Note: the PDK is modified. The flow below ran on IHP SG13G2 with a modified .lib file, in which the cells' delays, pin capacitances and power were randomly rescaled. The results are therefore not those of the original IHP SG13G2. The other PDK files (.lef, .gds, wire RC) are unchanged.

==> src/rtl/cache_controller_param_pkg.sv <==
// Shared types and geometry helpers for the parametrised direct-mapped cache.
package cache_param_pkg;

  typedef enum logic [1:0] {
    IDLE   = 2'd0,
    REFILL = 2'd1,
    WRITE  = 2'd2
  } state_t;

  function automatic int unsigned clog2u(input int unsigned n);
    int unsigned w;
    w = 0;
    for (int unsigned i = 0; i < 32; i++) begin
      if ((32'd1 << i) < n) w = i + 1;
    end
    return w;
  endfunction

  function automatic int unsigned off_w(input int unsigned words_per_line);
    return clog2u(words_per_line);
  endfunction

  function automatic int unsigned idx_w(input int unsigned num_lines);
    return clog2u(num_lines);
  endfunction

  function automatic int unsigned tag_w(input int unsigned addr_width,
                                        input int unsigned num_lines,
                                        input int unsigned words_per_line);
    return addr_width - idx_w(num_lines) - off_w(words_per_line);
  endfunction

endpackage

==> src/rtl/cache_controller_param_line_array.sv <==
// Valid/tag/data storage with combinational lookup, line refill and word update.
module cache_line_array
  import cache_param_pkg::*;
#(
  parameter  int unsigned DATA_WIDTH     = 32,
  parameter  int unsigned ADDR_WIDTH     = 10,
  parameter  int unsigned WORDS_PER_LINE = 4,
  parameter  int unsigned NUM_LINES      = 32,
  localparam int unsigned OFF_W          = off_w(WORDS_PER_LINE),
  localparam int unsigned IDX_W          = idx_w(NUM_LINES),
  localparam int unsigned TAG_W          = tag_w(ADDR_WIDTH, NUM_LINES, WORDS_PER_LINE),
  localparam int unsigned LINE_W         = DATA_WIDTH * WORDS_PER_LINE
) (
  input  logic                  clk,
  input  logic                  reset,
  input  logic [IDX_W-1:0]      idx,
  input  logic [TAG_W-1:0]      tag,
  input  logic [OFF_W-1:0]      off,
  output logic                  hit,
  output logic [DATA_WIDTH-1:0] rd_word,
  input  logic                  fill_en,
  input  logic [LINE_W-1:0]     fill_line,
  input  logic                  upd_en,
  input  logic [DATA_WIDTH-1:0] upd_data
);

  logic [NUM_LINES-1:0]                           valid;
  logic [TAG_W-1:0]                               tag_mem  [NUM_LINES];
  logic [WORDS_PER_LINE-1:0][DATA_WIDTH-1:0]      data_mem [NUM_LINES];

  assign hit     = valid[idx] && (tag_mem[idx] == tag);
  assign rd_word = data_mem[idx][off];

  always_ff @(posedge clk or posedge reset) begin
    if (reset) begin
      valid <= '0;
    end else if (fill_en) begin
      valid[idx] <= 1'b1;
    end
  end

  // Storage arrays carry no reset; valid bits alone gate their use.
  always_ff @(posedge clk) begin
    if (fill_en) begin
      tag_mem[idx]  <= tag;
      data_mem[idx] <= fill_line;
    end else if (upd_en) begin
      data_mem[idx][off] <= upd_data;
    end
  end

endmodule

==> src/rtl/cache_controller_param.sv <==
// Direct-mapped write-through, no-write-allocate cache controller.
// Optional hit/miss counters are built when CACHE_PERF_CNT_EN is defined.
module cache_controller_param
  import cache_param_pkg::*;
#(
  parameter  int unsigned DATA_WIDTH     = 32,
  parameter  int unsigned ADDR_WIDTH     = 10,
  parameter  int unsigned WORDS_PER_LINE = 4,
  parameter  int unsigned NUM_LINES      = 32,
  localparam int unsigned OFF_W          = off_w(WORDS_PER_LINE),
  localparam int unsigned IDX_W          = idx_w(NUM_LINES),
  localparam int unsigned TAG_W          = tag_w(ADDR_WIDTH, NUM_LINES, WORDS_PER_LINE),
  localparam int unsigned LINE_W         = DATA_WIDTH * WORDS_PER_LINE
) (
  input  logic                  clk,
  input  logic                  reset,
  input  logic                  re,
  input  logic                  we,
  input  logic [ADDR_WIDTH-1:0] addr,
  input  logic [DATA_WIDTH-1:0] wdata,
  output logic                  stall,
  output logic [DATA_WIDTH-1:0] rdata,
  output logic                  mem_req,
  output logic                  mem_we,
  output logic [ADDR_WIDTH-1:0] mem_addr,
  output logic [DATA_WIDTH-1:0] mem_wdata,
  input  logic [LINE_W-1:0]     mem_rdata,
  input  logic                  mem_rvalid,
  input  logic                  mem_wack
`ifdef CACHE_PERF_CNT_EN
  ,
  output logic [31:0]           hit_count,
  output logic [31:0]           miss_count
`endif
);

  state_t                  state, state_nx;
  logic                    hit;
  logic [DATA_WIDTH-1:0]   rd_word;
  logic                    fill_en, upd_en;
  logic [OFF_W-1:0]        a_off;
  logic [IDX_W-1:0]        a_idx;
  logic [TAG_W-1:0]        a_tag;

  assign a_off = addr[OFF_W-1:0];
  assign a_idx = addr[OFF_W +: IDX_W];
  assign a_tag = addr[ADDR_WIDTH-1 -: TAG_W];

  cache_line_array #(
    .DATA_WIDTH     (DATA_WIDTH),
    .ADDR_WIDTH     (ADDR_WIDTH),
    .WORDS_PER_LINE (WORDS_PER_LINE),
    .NUM_LINES      (NUM_LINES)
  ) u_lines (
    .clk       (clk),
    .reset     (reset),
    .idx       (a_idx),
    .tag       (a_tag),
    .off       (a_off),
    .hit       (hit),
    .rd_word   (rd_word),
    .fill_en   (fill_en),
    .fill_line (mem_rdata),
    .upd_en    (upd_en),
    .upd_data  (wdata)
  );

  always_ff @(posedge clk or posedge reset) begin
    if (reset) state <= IDLE;
    else       state <= state_nx;
  end

  always_comb begin
    state_nx  = state;
    stall     = 1'b0;
    rdata     = '0;
    mem_req   = 1'b0;
    mem_we    = 1'b0;
    mem_addr  = '0;
    mem_wdata = '0;
    fill_en   = 1'b0;
    upd_en    = 1'b0;
    case (state)
      IDLE: begin
        if (we) begin
          stall    = 1'b1;
          state_nx = WRITE;
        end else if (re) begin
          if (hit) begin
            rdata = rd_word;
          end else begin
            stall    = 1'b1;
            state_nx = REFILL;
          end
        end
      end
      REFILL: begin
        stall    = 1'b1;
        mem_req  = 1'b1;
        mem_addr = {addr[ADDR_WIDTH-1:OFF_W], {OFF_W{1'b0}}};
        if (mem_rvalid) begin
          fill_en  = 1'b1;
          state_nx = IDLE;
        end
      end
      WRITE: begin
        mem_req   = 1'b1;
        mem_we    = 1'b1;
        mem_addr  = addr;
        mem_wdata = wdata;
        stall     = !mem_wack;
        if (mem_wack) begin
          upd_en   = hit;
          state_nx = IDLE;
        end
      end
      default: state_nx = IDLE;
    endcase
    // State is already IDLE under reset; this also silences a request still held on the inputs.
    if (reset) begin
      stall     = 1'b0;
      rdata     = '0;
      mem_req   = 1'b0;
      mem_we    = 1'b0;
      mem_addr  = '0;
      mem_wdata = '0;
      fill_en   = 1'b0;
      upd_en    = 1'b0;
    end
  end

`ifdef CACHE_PERF_CNT_EN
  logic rd_hit, rd_miss;

  assign rd_hit  = (state == IDLE) && re && !we && hit;
  assign rd_miss = (state == IDLE) && re && !we && !hit;

  always_ff @(posedge clk or posedge reset) begin
    if (reset) begin
      hit_count  <= '0;
      miss_count <= '0;
    end else begin
      if (rd_hit  && (hit_count  != '1)) hit_count  <= hit_count + 32'd1;
      if (rd_miss && (miss_count != '1)) miss_count <= miss_count + 32'd1;
    end
  end
`endif

endmodule

==> config.mk <==
export PLATFORM = ihp-sg13g2
export DESIGN_NAME = cache_controller_param
export DESIGN_NICKNAME = d
export VERILOG_FILES = /design/src/rtl/cache_controller_param_pkg.sv /design/src/rtl/cache_controller_param_line_array.sv /design/src/rtl/cache_controller_param.sv
export SDC_FILE = /design/constraint.sdc
export NUM_CORES = 2
export LEC_CHECK = 0
export BUFFER_PORTS_ARGS = -buffer_cell sg13g2_buf_2
export CORE_ASPECT_RATIO = 1.25
export CORE_MARGIN = 24
export CORE_UTILIZATION = 35
export CTS_BUF_LIST = sg13g2_buf_4 sg13g2_buf_8
export CTS_CLUSTER_SIZE = 8
export DETAILED_ROUTE_END_ITERATION = 8
export LIB_FILES = /design/modified/sg13g2_stdcell_typ_1p20V_25C.lib
export MAX_ROUTING_LAYER = Metal4
export SLEW_MARGIN = 15
export SYNTH_ARGS = -nofsm -noshare
export SYNTH_HDL_FRONTEND = slang
export SYNTH_HIERARCHICAL = 1
export SYNTH_MEMORY_MAX_BITS = 65536
export SYNTH_SLANG_ARGS = --single-unit
==> constraint.sdc <==
create_clock -name clk -period 3.3 [get_ports clk]
set_input_delay 0.66 -clock clk [delete_from_list [all_inputs] [get_ports clk]]
set_output_delay 0.66 -clock clk [all_outputs]
set_load 0.005 [all_outputs]
==> ihp-sg13g2_excerpts/config.mk <==
# From ihp-sg13g2/config.mk (excerpt)
# The design's config.mk overrides what is set with ?=.
export DONT_USE_CELLS += \
sg13g2_lgcp_1 \
sg13g2_sighold \
sg13g2_slgcp_1 \
sg13g2_dfrbp_2
export MIN_ROUTING_LAYER    ?= Metal2
export MAX_ROUTING_LAYER    ?= Metal5
==> ihp-sg13g2_excerpts/tech.lef <==
# From ihp-sg13g2/lef/sg13g2_tech.lef (excerpt)
LAYER Metal2
  TYPE ROUTING ;
  DIRECTION VERTICAL ;
  PITCH 0.48 ;
  WIDTH 0.20 ;
END Metal2
LAYER Metal3
  TYPE ROUTING ;
  DIRECTION HORIZONTAL ;
  PITCH 0.42 ;
  WIDTH 0.20 ;
END Metal3
LAYER Metal4
  TYPE ROUTING ;
  DIRECTION VERTICAL ;
  PITCH 0.48 ;
  WIDTH 0.20 ;
END Metal4
LAYER Metal5
  TYPE ROUTING ;
  DIRECTION HORIZONTAL ;
  PITCH 0.42 ;
  WIDTH 0.20 ;
END Metal5
# From ihp-sg13g2/lef/sg13g2_stdcell.lef (excerpt)
SITE CoreSite
  CLASS CORE ;
  SIZE 0.48 BY 3.78 ;
END CoreSite
==> ihp-sg13g2_excerpts/setRC.tcl <==
# From ihp-sg13g2/setRC.tcl (excerpt)
# kohm/um and pF/um, for estimates until the routed wires are extracted.
set_layer_rc -layer Metal2 -resistance 2.53519E-03 -capacitance 1.69121E-04
set_layer_rc -layer Metal3 -resistance 1.54329E-03 -capacitance 1.82832E-04
set_layer_rc -layer Metal4 -resistance 6.31424E-04 -capacitance 1.66454E-04
set_layer_rc -layer Metal5 -resistance 6.84051E-04 -capacitance 8.57431E-05
set_wire_rc -signal -resistance 2.07259E-03 -capacitance 1.73072E-04
set_wire_rc -clock -resistance 2.48603E-03 -capacitance 1.44812E-04
==> ihp-sg13g2_excerpts/modified/cells.lib <==
/* modified .lib (not the original values) */
/* Excerpt of the modified library that the flow read. Cells: for some kinds of gate, the type with
   the most total area after synthesis. Some cells of the worst setup path after synthesis are
   included. Some of that path's arcs have their delay table, with only the index points near the
   path's slews and loads. Of an arc's conditions, only those that set its delay on the path are
   kept. The other tables are samples, cut to their first index points. Other cells, attributes and
   tables are omitted. */
/* /design/modified/sg13g2_stdcell_typ_1p20V_25C.lib (modified) */
library (sg13g2_stdcell_typ_1p20V_25C) {
  delay_model : table_lookup;
  capacitive_load_unit (1,pf);
  leakage_power_unit : "1pW";
  time_unit : "1ns";
  voltage_unit : "1V";
  input_threshold_pct_fall : 50;
  input_threshold_pct_rise : 50;
  nom_voltage : 1.2;
  output_threshold_pct_fall : 50;
  output_threshold_pct_rise : 50;
  slew_lower_threshold_pct_fall : 20;
  slew_lower_threshold_pct_rise : 20;
  slew_upper_threshold_pct_fall : 80;
  slew_upper_threshold_pct_rise : 80;
  power_lut_template (POWER_7x7ds1) {
    variable_1 : input_transition_time;
    variable_2 : total_output_net_capacitance;
  }
  lu_table_template (TIMING_DELAY_7x7ds1) {
    variable_1 : input_net_transition;
    variable_2 : total_output_net_capacitance;
  }
  power_lut_template (passive_POWER_7x1ds1) {
    variable_1 : input_transition_time;
  }
  cell (sg13g2_a21oi_1) {
    area : 9.072;
    cell_leakage_power : 178.584;
    pin (Y) {
      direction : "output";
      function : "!((A1*A2)+B1)";
      timing () {
        related_pin : "A1";
        timing_sense : negative_unate;
        timing_type : combinational;
        cell_rise (TIMING_DELAY_7x7ds1) {
          index_1 ("0.0186, 0.0966, 0.174");
          index_2 ("0.001, 0.0234, 0.039");
          values ( \
            "0.0548849, 0.209083, 0.314421", \
            "0.0849979, 0.24706, 0.352894", \
            "0.101482, 0.278989, 0.38617" \
          );
        }
      }
    }
    pin (A1) {
      direction : "input";
      capacitance : 0.00352629;
      rise_capacitance : 0.00349353;
      fall_capacitance : 0.00355905;
    }
    pin (A2) {
      direction : "input";
      capacitance : 0.0035679;
      rise_capacitance : 0.00362211;
      fall_capacitance : 0.0035137;
    }
    pin (B1) {
      direction : "input";
      capacitance : 0.0033676;
      rise_capacitance : 0.0034501;
      fall_capacitance : 0.00328511;
    }
  }
  cell (sg13g2_and2_1) {
    area : 9.072;
    cell_leakage_power : 333.016;
    pin (X) {
      direction : "output";
      function : "(A*B)";
      timing () {
        related_pin : "B";
        timing_sense : positive_unate;
        timing_type : combinational;
        cell_rise (TIMING_DELAY_7x7ds1) {
          index_1 ("0.0186, 0.0966");
          index_2 ("0.001, 0.0234");
          values ( \
            "0.0524397, 0.103383", \
            "0.0753187, 0.126846" \
          );
        }
      }
    }
    pin (A) {
      direction : "input";
      capacitance : 0.00292394;
      rise_capacitance : 0.00292603;
      fall_capacitance : 0.00292185;
    }
    pin (B) {
      direction : "input";
      capacitance : 0.00291654;
      rise_capacitance : 0.00297792;
      fall_capacitance : 0.00285515;
    }
  }
  cell (sg13g2_buf_2) {
    area : 9.072;
    pin (X) {
      direction : "output";
      function : "A";
      timing () {
        related_pin : "A";
        timing_sense : positive_unate;
        timing_type : combinational;
        cell_rise (TIMING_DELAY_7x7ds1) {
          index_1 ("0.0186, 0.0966");
          index_2 ("0.001, 0.0468");
          values ( \
            "0.0482187, 0.108534", \
            "0.0804172, 0.141662" \
          );
        }
      }
    }
    pin (A) {
      direction : "input";
      capacitance : 0.00254068;
      rise_capacitance : 0.00258311;
      fall_capacitance : 0.00249825;
    }
  }
  cell (sg13g2_buf_8) {
    area : 23.5872;
    cell_leakage_power : 1662.46;
    pin (X) {
      direction : "output";
      function : "A";
    }
    pin (A) {
      direction : "input";
      capacitance : 0.00830881;
      rise_capacitance : 0.00844758;
      fall_capacitance : 0.00817004;
    }
  }
  cell (sg13g2_dfrbpq_1) {
    area : 48.9888;
    cell_leakage_power : 730.038;
    pin (Q) {
      direction : "output";
      function : "IQ";
      timing () {
        related_pin : "CLK";
        timing_sense : non_unate;
        timing_type : rising_edge;
        cell_rise (TIMING_DELAY_7x7ds1) {
          index_1 ("0.0186, 0.0966");
          index_2 ("0.001, 0.0234");
          values ( \
            "0.129739, 0.183891", \
            "0.160923, 0.215553" \
          );
        }
      }
    }
    pin (CLK) {
      direction : "input";
      capacitance : 0.00224344;
      rise_capacitance : 0.00240517;
      fall_capacitance : 0.00205475;
      internal_power () {
        rise_power (passive_POWER_7x1ds1) {
          index_1 ("0.0186, 0.0966, 0.174");
          values ( \
            "0.017233, 0.0166304, 0.0166716" \
          );
        }
      }
    }
    pin (D) {
      direction : "input";
      capacitance : 0.00114989;
      rise_capacitance : 0.00114172;
      fall_capacitance : 0.00115807;
    }
    pin (RESET_B) {
      direction : "input";
      capacitance : 0.00412019;
      rise_capacitance : 0.00412824;
      fall_capacitance : 0.00411349;
    }
    ff (IQ,IQN) {
      clear : "RESET_B'";
      clocked_on : "CLK";
      next_state : "D";
    }
  }
  cell (sg13g2_inv_1) {
    area : 5.4432;
    cell_leakage_power : 118.446;
    pin (Y) {
      direction : "output";
      function : "!(A)";
      timing () {
        related_pin : "A";
        timing_sense : negative_unate;
        timing_type : combinational;
        cell_rise (TIMING_DELAY_7x7ds1) {
          index_1 ("0.0186, 0.0966");
          index_2 ("0.001, 0.0234");
          values ( \
            "0.0228268, 0.0942356", \
            "0.0442151, 0.141391" \
          );
        }
      }
    }
    pin (A) {
      direction : "input";
      capacitance : 0.0026954;
      rise_capacitance : 0.00274405;
      fall_capacitance : 0.00264677;
    }
  }
  cell (sg13g2_mux2_1) {
    area : 18.144;
    pin (X) {
      direction : "output";
      function : "(!S*A0)+(S*A1)";
      timing () {
        related_pin : "S";
        timing_sense : negative_unate;
        timing_type : combinational;
        when : "(A0 * !A1)";
        cell_fall (TIMING_DELAY_7x7ds1) {
          index_1 ("0.0186, 0.0966");
          index_2 ("0.001, 0.0234");
          values ( \
            "0.149696, 0.221059", \
            "0.185751, 0.257037" \
          );
        }
      }
    }
    pin (A0) {
      direction : "input";
      capacitance : 0.00247469;
      rise_capacitance : 0.00251248;
      fall_capacitance : 0.00243689;
    }
    pin (A1) {
      direction : "input";
      capacitance : 0.0025673;
      rise_capacitance : 0.00260494;
      fall_capacitance : 0.00252966;
    }
    pin (S) {
      direction : "input";
      capacitance : 0.00449478;
      rise_capacitance : 0.00453597;
      fall_capacitance : 0.00445359;
    }
  }
  cell (sg13g2_mux4_1) {
    area : 38.1024;
    cell_leakage_power : 1278.68;
    pin (X) {
      direction : "output";
      function : "(A0*(!S0*!S1))+(A1*(S0*!S1))+(A2*(!S0*S1))+(A3*(S0*S1))";
      internal_power () {
        related_pin : "S1";
        rise_power (POWER_7x7ds1) {
          index_1 ("0.0186, 0.0966, 0.174");
          index_2 ("0.001, 0.0234, 0.039");
          values ( \
            "0.0109316, 0.0113714, 0.0114386", \
            "0.0113629, 0.0118956, 0.0119306", \
            "0.0117627, 0.0121656, 0.0122714" \
          );
        }
      }
    }
    pin (A0) {
      direction : "input";
      capacitance : 0.00247634;
      rise_capacitance : 0.00251503;
      fall_capacitance : 0.00243764;
    }
    pin (A1) {
      direction : "input";
      capacitance : 0.00245617;
      rise_capacitance : 0.00249249;
      fall_capacitance : 0.00241986;
    }
    pin (A2) {
      direction : "input";
      capacitance : 0.00247513;
      rise_capacitance : 0.00251229;
      fall_capacitance : 0.00243798;
    }
    pin (A3) {
      direction : "input";
      capacitance : 0.0025301;
      rise_capacitance : 0.00256622;
      fall_capacitance : 0.00249398;
    }
    pin (S0) {
      direction : "input";
      capacitance : 0.00734141;
      rise_capacitance : 0.00874929;
      fall_capacitance : 0.00593354;
    }
    pin (S1) {
      direction : "input";
      capacitance : 0.00446606;
      rise_capacitance : 0.00451524;
      fall_capacitance : 0.00441689;
    }
  }
  cell (sg13g2_nand2_1) {
    area : 7.2576;
    cell_leakage_power : 150.304;
    pin (Y) {
      direction : "output";
      function : "!(A*B)";
    }
    pin (A) {
      direction : "input";
      capacitance : 0.00349198;
      rise_capacitance : 0.00354244;
      fall_capacitance : 0.00344151;
    }
    pin (B) {
      direction : "input";
      capacitance : 0.00360353;
      rise_capacitance : 0.0037462;
      fall_capacitance : 0.00346084;
    }
  }
  cell (sg13g2_nand4_1) {
    area : 10.8864;
    pin (Y) {
      direction : "output";
      function : "!(A*B*C*D)";
      timing () {
        related_pin : "D";
        timing_sense : negative_unate;
        timing_type : combinational;
        cell_fall (TIMING_DELAY_7x7ds1) {
          index_1 ("0.0186, 0.0966");
          index_2 ("0.001, 0.0234");
          values ( \
            "0.0605581, 0.19045", \
            "0.0794196, 0.211689" \
          );
        }
      }
    }
    pin (A) {
      direction : "input";
      capacitance : 0.00347395;
      rise_capacitance : 0.00351199;
      fall_capacitance : 0.00343589;
    }
    pin (B) {
      direction : "input";
      capacitance : 0.00364251;
      rise_capacitance : 0.00375945;
      fall_capacitance : 0.00352556;
    }
    pin (C) {
      direction : "input";
      capacitance : 0.00366517;
      rise_capacitance : 0.00379749;
      fall_capacitance : 0.00353286;
    }
    pin (D) {
      direction : "input";
      capacitance : 0.0036292;
      rise_capacitance : 0.00377674;
      fall_capacitance : 0.00348168;
    }
  }
  cell (sg13g2_nor2_1) {
    area : 7.2576;
    cell_leakage_power : 172.481;
    pin (Y) {
      direction : "output";
      function : "!(A+B)";
    }
    pin (A) {
      direction : "input";
      capacitance : 0.00316231;
      rise_capacitance : 0.00313267;
      fall_capacitance : 0.00319195;
    }
    pin (B) {
      direction : "input";
      capacitance : 0.00303582;
      rise_capacitance : 0.00311248;
      fall_capacitance : 0.00295915;
    }
  }
  cell (sg13g2_nor4_1) {
    area : 10.8864;
    pin (Y) {
      direction : "output";
      function : "!(A+B+C+D)";
      timing () {
        related_pin : "B";
        timing_sense : negative_unate;
        timing_type : combinational;
        cell_rise (TIMING_DELAY_7x7ds1) {
          index_1 ("0.0186, 0.0966");
          index_2 ("0.001, 0.0234");
          values ( \
            "0.105424, 0.358925", \
            "0.129233, 0.383902" \
          );
        }
      }
    }
    pin (A) {
      direction : "input";
      capacitance : 0.00310622;
      rise_capacitance : 0.0030705;
      fall_capacitance : 0.00314193;
    }
    pin (B) {
      direction : "input";
      capacitance : 0.00312312;
      rise_capacitance : 0.00311362;
      fall_capacitance : 0.0031326;
    }
    pin (C) {
      direction : "input";
      capacitance : 0.00309122;
      rise_capacitance : 0.00310562;
      fall_capacitance : 0.00307682;
    }
    pin (D) {
      direction : "input";
      capacitance : 0.00294589;
      rise_capacitance : 0.00304144;
      fall_capacitance : 0.00285036;
    }
  }
  cell (sg13g2_o21ai_1) {
    area : 9.072;
    cell_leakage_power : 212.755;
    pin (Y) {
      direction : "output";
      function : "!((A1+A2)*B1)";
      timing () {
        related_pin : "A1";
        timing_sense : negative_unate;
        timing_type : combinational;
        cell_rise (TIMING_DELAY_7x7ds1) {
          index_1 ("0.0186, 0.0966, 0.174");
          index_2 ("0.001, 0.0234");
          values ( \
            "0.0528048, 0.176665", \
            "0.0753252, 0.202265", \
            "0.0899684, 0.224174" \
          );
        }
      }
      internal_power () {
        related_pin : "B1";
        rise_power (POWER_7x7ds1) {
          index_1 ("0.0186, 0.0966");
          index_2 ("0.001, 0.0234");
          values ( \
            "0.00284813, 0.00371182", \
            "0.0025902, 0.00331488" \
          );
        }
      }
    }
    pin (A1) {
      direction : "input";
      capacitance : 0.00337155;
      rise_capacitance : 0.00346418;
      fall_capacitance : 0.00327892;
    }
    pin (A2) {
      direction : "input";
      capacitance : 0.0033406;
      rise_capacitance : 0.00352754;
      fall_capacitance : 0.00315366;
    }
    pin (B1) {
      direction : "input";
      capacitance : 0.00320963;
      rise_capacitance : 0.00329962;
      fall_capacitance : 0.00311964;
    }
  }
  cell (sg13g2_or2_1) {
    area : 9.072;
    cell_leakage_power : 274.599;
    pin (X) {
      direction : "output";
      function : "(A+B)";
      timing () {
        related_pin : "A";
        timing_sense : positive_unate;
        timing_type : combinational;
        cell_rise (TIMING_DELAY_7x7ds1) {
          index_1 ("0.0186, 0.0966, 0.174");
          index_2 ("0.001, 0.0234, 0.039");
          values ( \
            "0.0552394, 0.119894, 0.162459", \
            "0.0916598, 0.156827, 0.199444", \
            "0.115147, 0.181167, 0.223743" \
          );
        }
      }
    }
    pin (A) {
      direction : "input";
      capacitance : 0.00298719;
      rise_capacitance : 0.00297575;
      fall_capacitance : 0.00299861;
    }
    pin (B) {
      direction : "input";
      capacitance : 0.00277952;
      rise_capacitance : 0.00284224;
      fall_capacitance : 0.00271678;
    }
  }
  cell (sg13g2_tiehi) {
    area : 7.2576;
    cell_leakage_power : 121.358;
    pin (L_HI) {
      direction : "output";
      function : "1";
    }
  }
  cell (sg13g2_xnor2_1) {
    area : 14.5152;
    cell_leakage_power : 405.115;
    pin (Y) {
      direction : "output";
      function : "!(A^B)";
      timing () {
        related_pin : "B";
        timing_sense : non_unate;
        timing_type : combinational;
        cell_fall (TIMING_DELAY_7x7ds1) {
          index_1 ("0.0966, 0.174");
          index_2 ("0.001, 0.0234, 0.039");
          values ( \
            "0.0688812, 0.177038, 0.243221", \
            "0.0849894, 0.208776, 0.278031" \
          );
        }
      }
    }
    pin (A) {
      direction : "input";
      capacitance : 0.00573423;
      rise_capacitance : 0.00576808;
      fall_capacitance : 0.00570037;
    }
    pin (B) {
      direction : "input";
      capacitance : 0.00519008;
      rise_capacitance : 0.0052118;
      fall_capacitance : 0.00516835;
    }
  }
}
Results with the modified .lib:
# Cells and area after synthesis, for the excerpt's cell types
# synth_cells_by_type
lib_cell	n	area_um2
dfrbpq_1	4226	207026.7
mux4_1	1044	39778.9
o21ai_1	2543	23070.1
buf_8	822	19388.7
nand2_1	2590	18797.2
a21oi_1	1926	17472.7
nor2_1	1724	12512.1
mux2_1	351	6368.5
buf_2	307	2785.1
and2_1	117	1061.4
or2_1	35	317.5
nand4_1	17	185.1
nor4_1	17	185.1
inv_1	20	108.9
xnor2_1	2	29.0
tiehi	1	7.3
types not in the excerpt (21)	1564	20226.3
all cells	17306	369320.4

# Worst setup path after synthesis, arc by arc
# No wires, ideal clock.
# synth_launch
path_type	in2out
input_arrival_ns	0.6600
# synth_arcs
lib_cell	pins	edge_in_out	input_slew_ns	fanout	output_load_pF	cell_delay_ns
buf_16	A -> X	rise -> rise	0.0000	9	0.0938	0.0562
buf_16	A -> X	rise -> rise	0.0312	10	0.0896	0.0685
buf_8	A -> X	rise -> rise	0.0314	10	0.0729	0.0776
buf_8	A -> X	rise -> rise	0.0426	10	0.0745	0.0829
mux2_1	S -> X	rise -> fall	0.0436	1	0.0035	0.1691
nand3_1	C -> Y	fall -> rise	0.0395	1	0.0038	0.0350
nand4_1	D -> Y	rise -> fall	0.0285	1	0.0031	0.0754
nor4_1	B -> Y	fall -> rise	0.0543	1	0.0052	0.1641
xnor2_1	B -> Y	rise -> fall	0.1440	1	0.0028	0.0885
nor4_1	D -> Y	fall -> rise	0.0436	3	0.0087	0.1636
and4_1	A -> X	rise -> rise	0.1968	1	0.0026	0.1331
buf_2	A -> X	rise -> rise	0.0304	5	0.0313	0.0931
buf_8	A -> X	rise -> rise	0.0638	10	0.0298	0.0766
and2_1	B -> X	rise -> rise	0.0260	1	0.0050	0.0637
# synth_capture
arrival_ns	2.0074
t_required_ns	2.6400
setup_slack_ns	0.6326

Results with the modified .lib:
==> reports/results.txt <==
Worst setup EP type: output pin
Combinational family with the most area after synthesis: multiplexers
Nets: 24.9k
Status: finished with violations
Antenna violations before repair: 45
LEAKAGE: 84700 nW
Final hold vios: 0
Post-synthesis mux area share: 0.125
Setup CP Type: in -> out
Share of layout cells above drive strength 1: 0.174
Routed vias/inst: 6.39
GR Overflow Total: 0
Mapped cell area: 369000 µm²
N_taps: 0
Fill count: 60.8k
Bufs on Longest Clock Path: 5
Vias in the first global route: 154k
Pwr/cell area: 351 nW/µm²
First DRT Iteration DRCs: 11.9k
Period Utilization, post-route: 1.16
Post-synthesis compound-gate area fraction: 0.121
Area post-placement: 429000 µm²
Num rows: 303
Req. time, crit path: 2.64 ns
Cell repeated most along the worst path: buf_4
DR vias: 158k
Hold WC Path Type: reg -> reg
Largest net degree at the start of global routing: 17
Synth warn: 4
Slew HR: 0.496
Cells after Synth: 17.3k
Cell variety after synth: 37
NetSw: 0.0181 W
DR DRC count: 0
Cts hold-fix bufs: 0
Min Tclk post-route: 3.82 ns
Most frequent cells in the layout: dfrbpq_1, tiehi, nand2_1
Drt pass-1 iters: 5
Most common cell after layout, fill and taps aside: dfrbpq_1
Kind of cell adding the most delay to the critical path: compound AO/OA/AOI/OAI gates
Die width: 967 µm
Post-synthesis area per instance: 21.3 µm²
Full die area: 1160000 µm²
WP buf/inv: 9
P_int: 0.140 W
CTS tree: built
Die span in y: 1200 µm
CORE AREA: 1050000 µm²
Clock Pin Slew Worst Setup and Hold Paths: 0.03 ns
#FFs+latches synth: 4226
XOR/XNOR Fraction of Synth Area: 0.000157
Sequential area share after synthesis: 0.561
Max_cap viols: 0
Failing checks: fanout limit, setup timing
Part of the power in combinational logic: 0.065
Final instance area: 451000 µm²
Critical Path AT: 3.16 ns
Antenna-violating nets left: 0
Setup tns final: -7.06 ns
Total number of H-tree levels: 7
Sw Share: 0.115
RePlAce Congestion: 0.655
Num Clock Sinks: 4226
CTS Buf Count: 726
Pre-CTS setup slack: -1.55 ns
Worst path max stage delay: 0.96 ns
Final setup skew: 0.0307 ns
Drt wl/cell: 40.7 µm
Syn-to-layout area delta: 22.0%
Initial core utilization: 0.351
Post-synthesis simple-gate area fraction: 0.100
Final Util: 0.428
Worst Max-Slew Pin Slew: 1.26 ns
Unrepaired setup endpoints after global routing: yes
Routed WL: 1010000 µm
CP Launch Type: input pin
Synth Flop Type: dfrbpq_1
Seq pwr share: 0.733
GRT Total Usage: 0.149
Global-route wire length before repair: 1390000 µm
Worst vdd rail ir drop: 0.0129 V
Root Buffer Master: buf_8
Clock Power Share: 0.202
I/O pins: 253
Worst-path fanout max: 8
Count of final setup violators: 42
Max-fanout violation count: 6
IO buf count: 252
Fmax: 262 MHz
Hpwl dp: 801000 µm
Cells along the critical path: buf_4 > buf_8 > inv_4 > buf_4 > buf_4 > buf_8 > mux2_1 > a22oi_1 > inv_1 > a221oi_1 > buf_4 > nor3_2 > and2_1 > buf_2
Worst skew pair latency: 0.57 ns
Final Slew Violations: 0
Worst setup slack after layout: -0.519 ns
Worst path slowest cell: a221oi_1
## registers in the layout (all words and copies together), names as in the netlist
register / count
state: 2
u_lines/tag_mem: 96
u_lines/data_mem: 4096
u_lines/valid: 32
## power groups by stage
| stage | Clock, W | Combinational, W | Sequential, W |
|---|---|---|---|
| global route | 0.0336 | 0.0110 | 0.116 |
| CTS | 0.0316 | 0.0101 | 0.116 |
| floorplan | 0 | 0.00711 | 0.116 |
| finish | 0.0319 | 0.0103 | 0.116 |
| global placement | 0 | 0.00982 | 0.117 |
| detailed placement | 0 | 0.00995 | 0.117 |
## metrics by stage
stage / total power (W) / instances / hold WS [ns]
after floorplan: 0.124 / 21500 / 0.207
after global placement: 0.127 / 23900 / 0.215
after detailed placement: 0.127 / 23900 / 0.218
after CTS: 0.158 / 24700 / 0.200
after global routing: 0.161 / 24700 / 0.161
final: 0.158 / 24800 / 0.222
## per-layer routing
metal   up-vias  routed length [µm]  global-route usage
Metal1    75700                   -                   -
Metal2    76900              521000               0.271
Metal5        -                   0                   -
Metal4        0               64800             0.00565
Metal3     5649              423000               0.165
## repair_timing
| item | in CTS | in global routing |
|---|---|---|
| setup buffers | 45 | 68 |
| pin swaps | 57 | 49 |
| endpoints found under the setup margin | 33 | 664 |
| resized for setup | 188 | 182 |
## final timing paths
kind | from | depth (start not counted) | endpoint | slack [ns]
hold / removal | u_lines/data_mem[27][79] | 2 | u_lines/data_mem[27][79] | 0.22
hold reg to reg | u_lines/data_mem[27][79] | 2 | u_lines/data_mem[27][79] | 0.22
setup / recovery | addr[5] | 14 | rdata[6] | -0.52
max in group asynchronous | reset | 5 | u_lines/valid[31] | 2.15
setup reg to reg | u_lines/tag_mem[15][1] | 25 | u_lines/data_mem[6][15] | 0.53
min in group asynchronous | reset | 2 | state[1] | 0.44
## logic make-up after synthesis
group           Yosys count
compound gates         4794
mux                    1395
other cells               1
buf+inv                1974
simple gates           4912
xor+xnor                  4
flops                  4226
## synthesized netlist by cell type, drive strengths merged (22+ instances only)
master,instances,share of area
nand2,2617,0.052
o21ai,2543,0.062
nand3,76,0.0019
a21o,32,0.0011
a21oi,1926,0.047
inv,22,0.00035
nor2,1813,0.037
buf,1952,0.093
a22oi,162,0.0048
mux2,351,0.017
nor2b,148,0.0036
nand2b,42,0.0010
dfrbpq,4226,0.56
and2,117,0.0029
or2,35,0.00086
mux4,1044,0.11
a221oi,131,0.0051
## tightest hold or removal path, stage by stage, from the launching register on
cell and delay (ns):
dfrbpq_1 0.15, nand2_1 0.02, o21ai_1 0.03
## area by class of cell
cell class	count	area, µm²	share of cell area
sequential	4226	207000	0.459
tie	4192	30400	0.0675
timing repair buffer	4438	67000	0.149
clock buffer	743	17500	0.0389
inverter	22	134	0.000298
antenna	30	163	0.000362
multi-input combinational	11100	128000	0.285
clock inverter	4	25.4	0.0000564
Power figures use the tool's default switching activity.
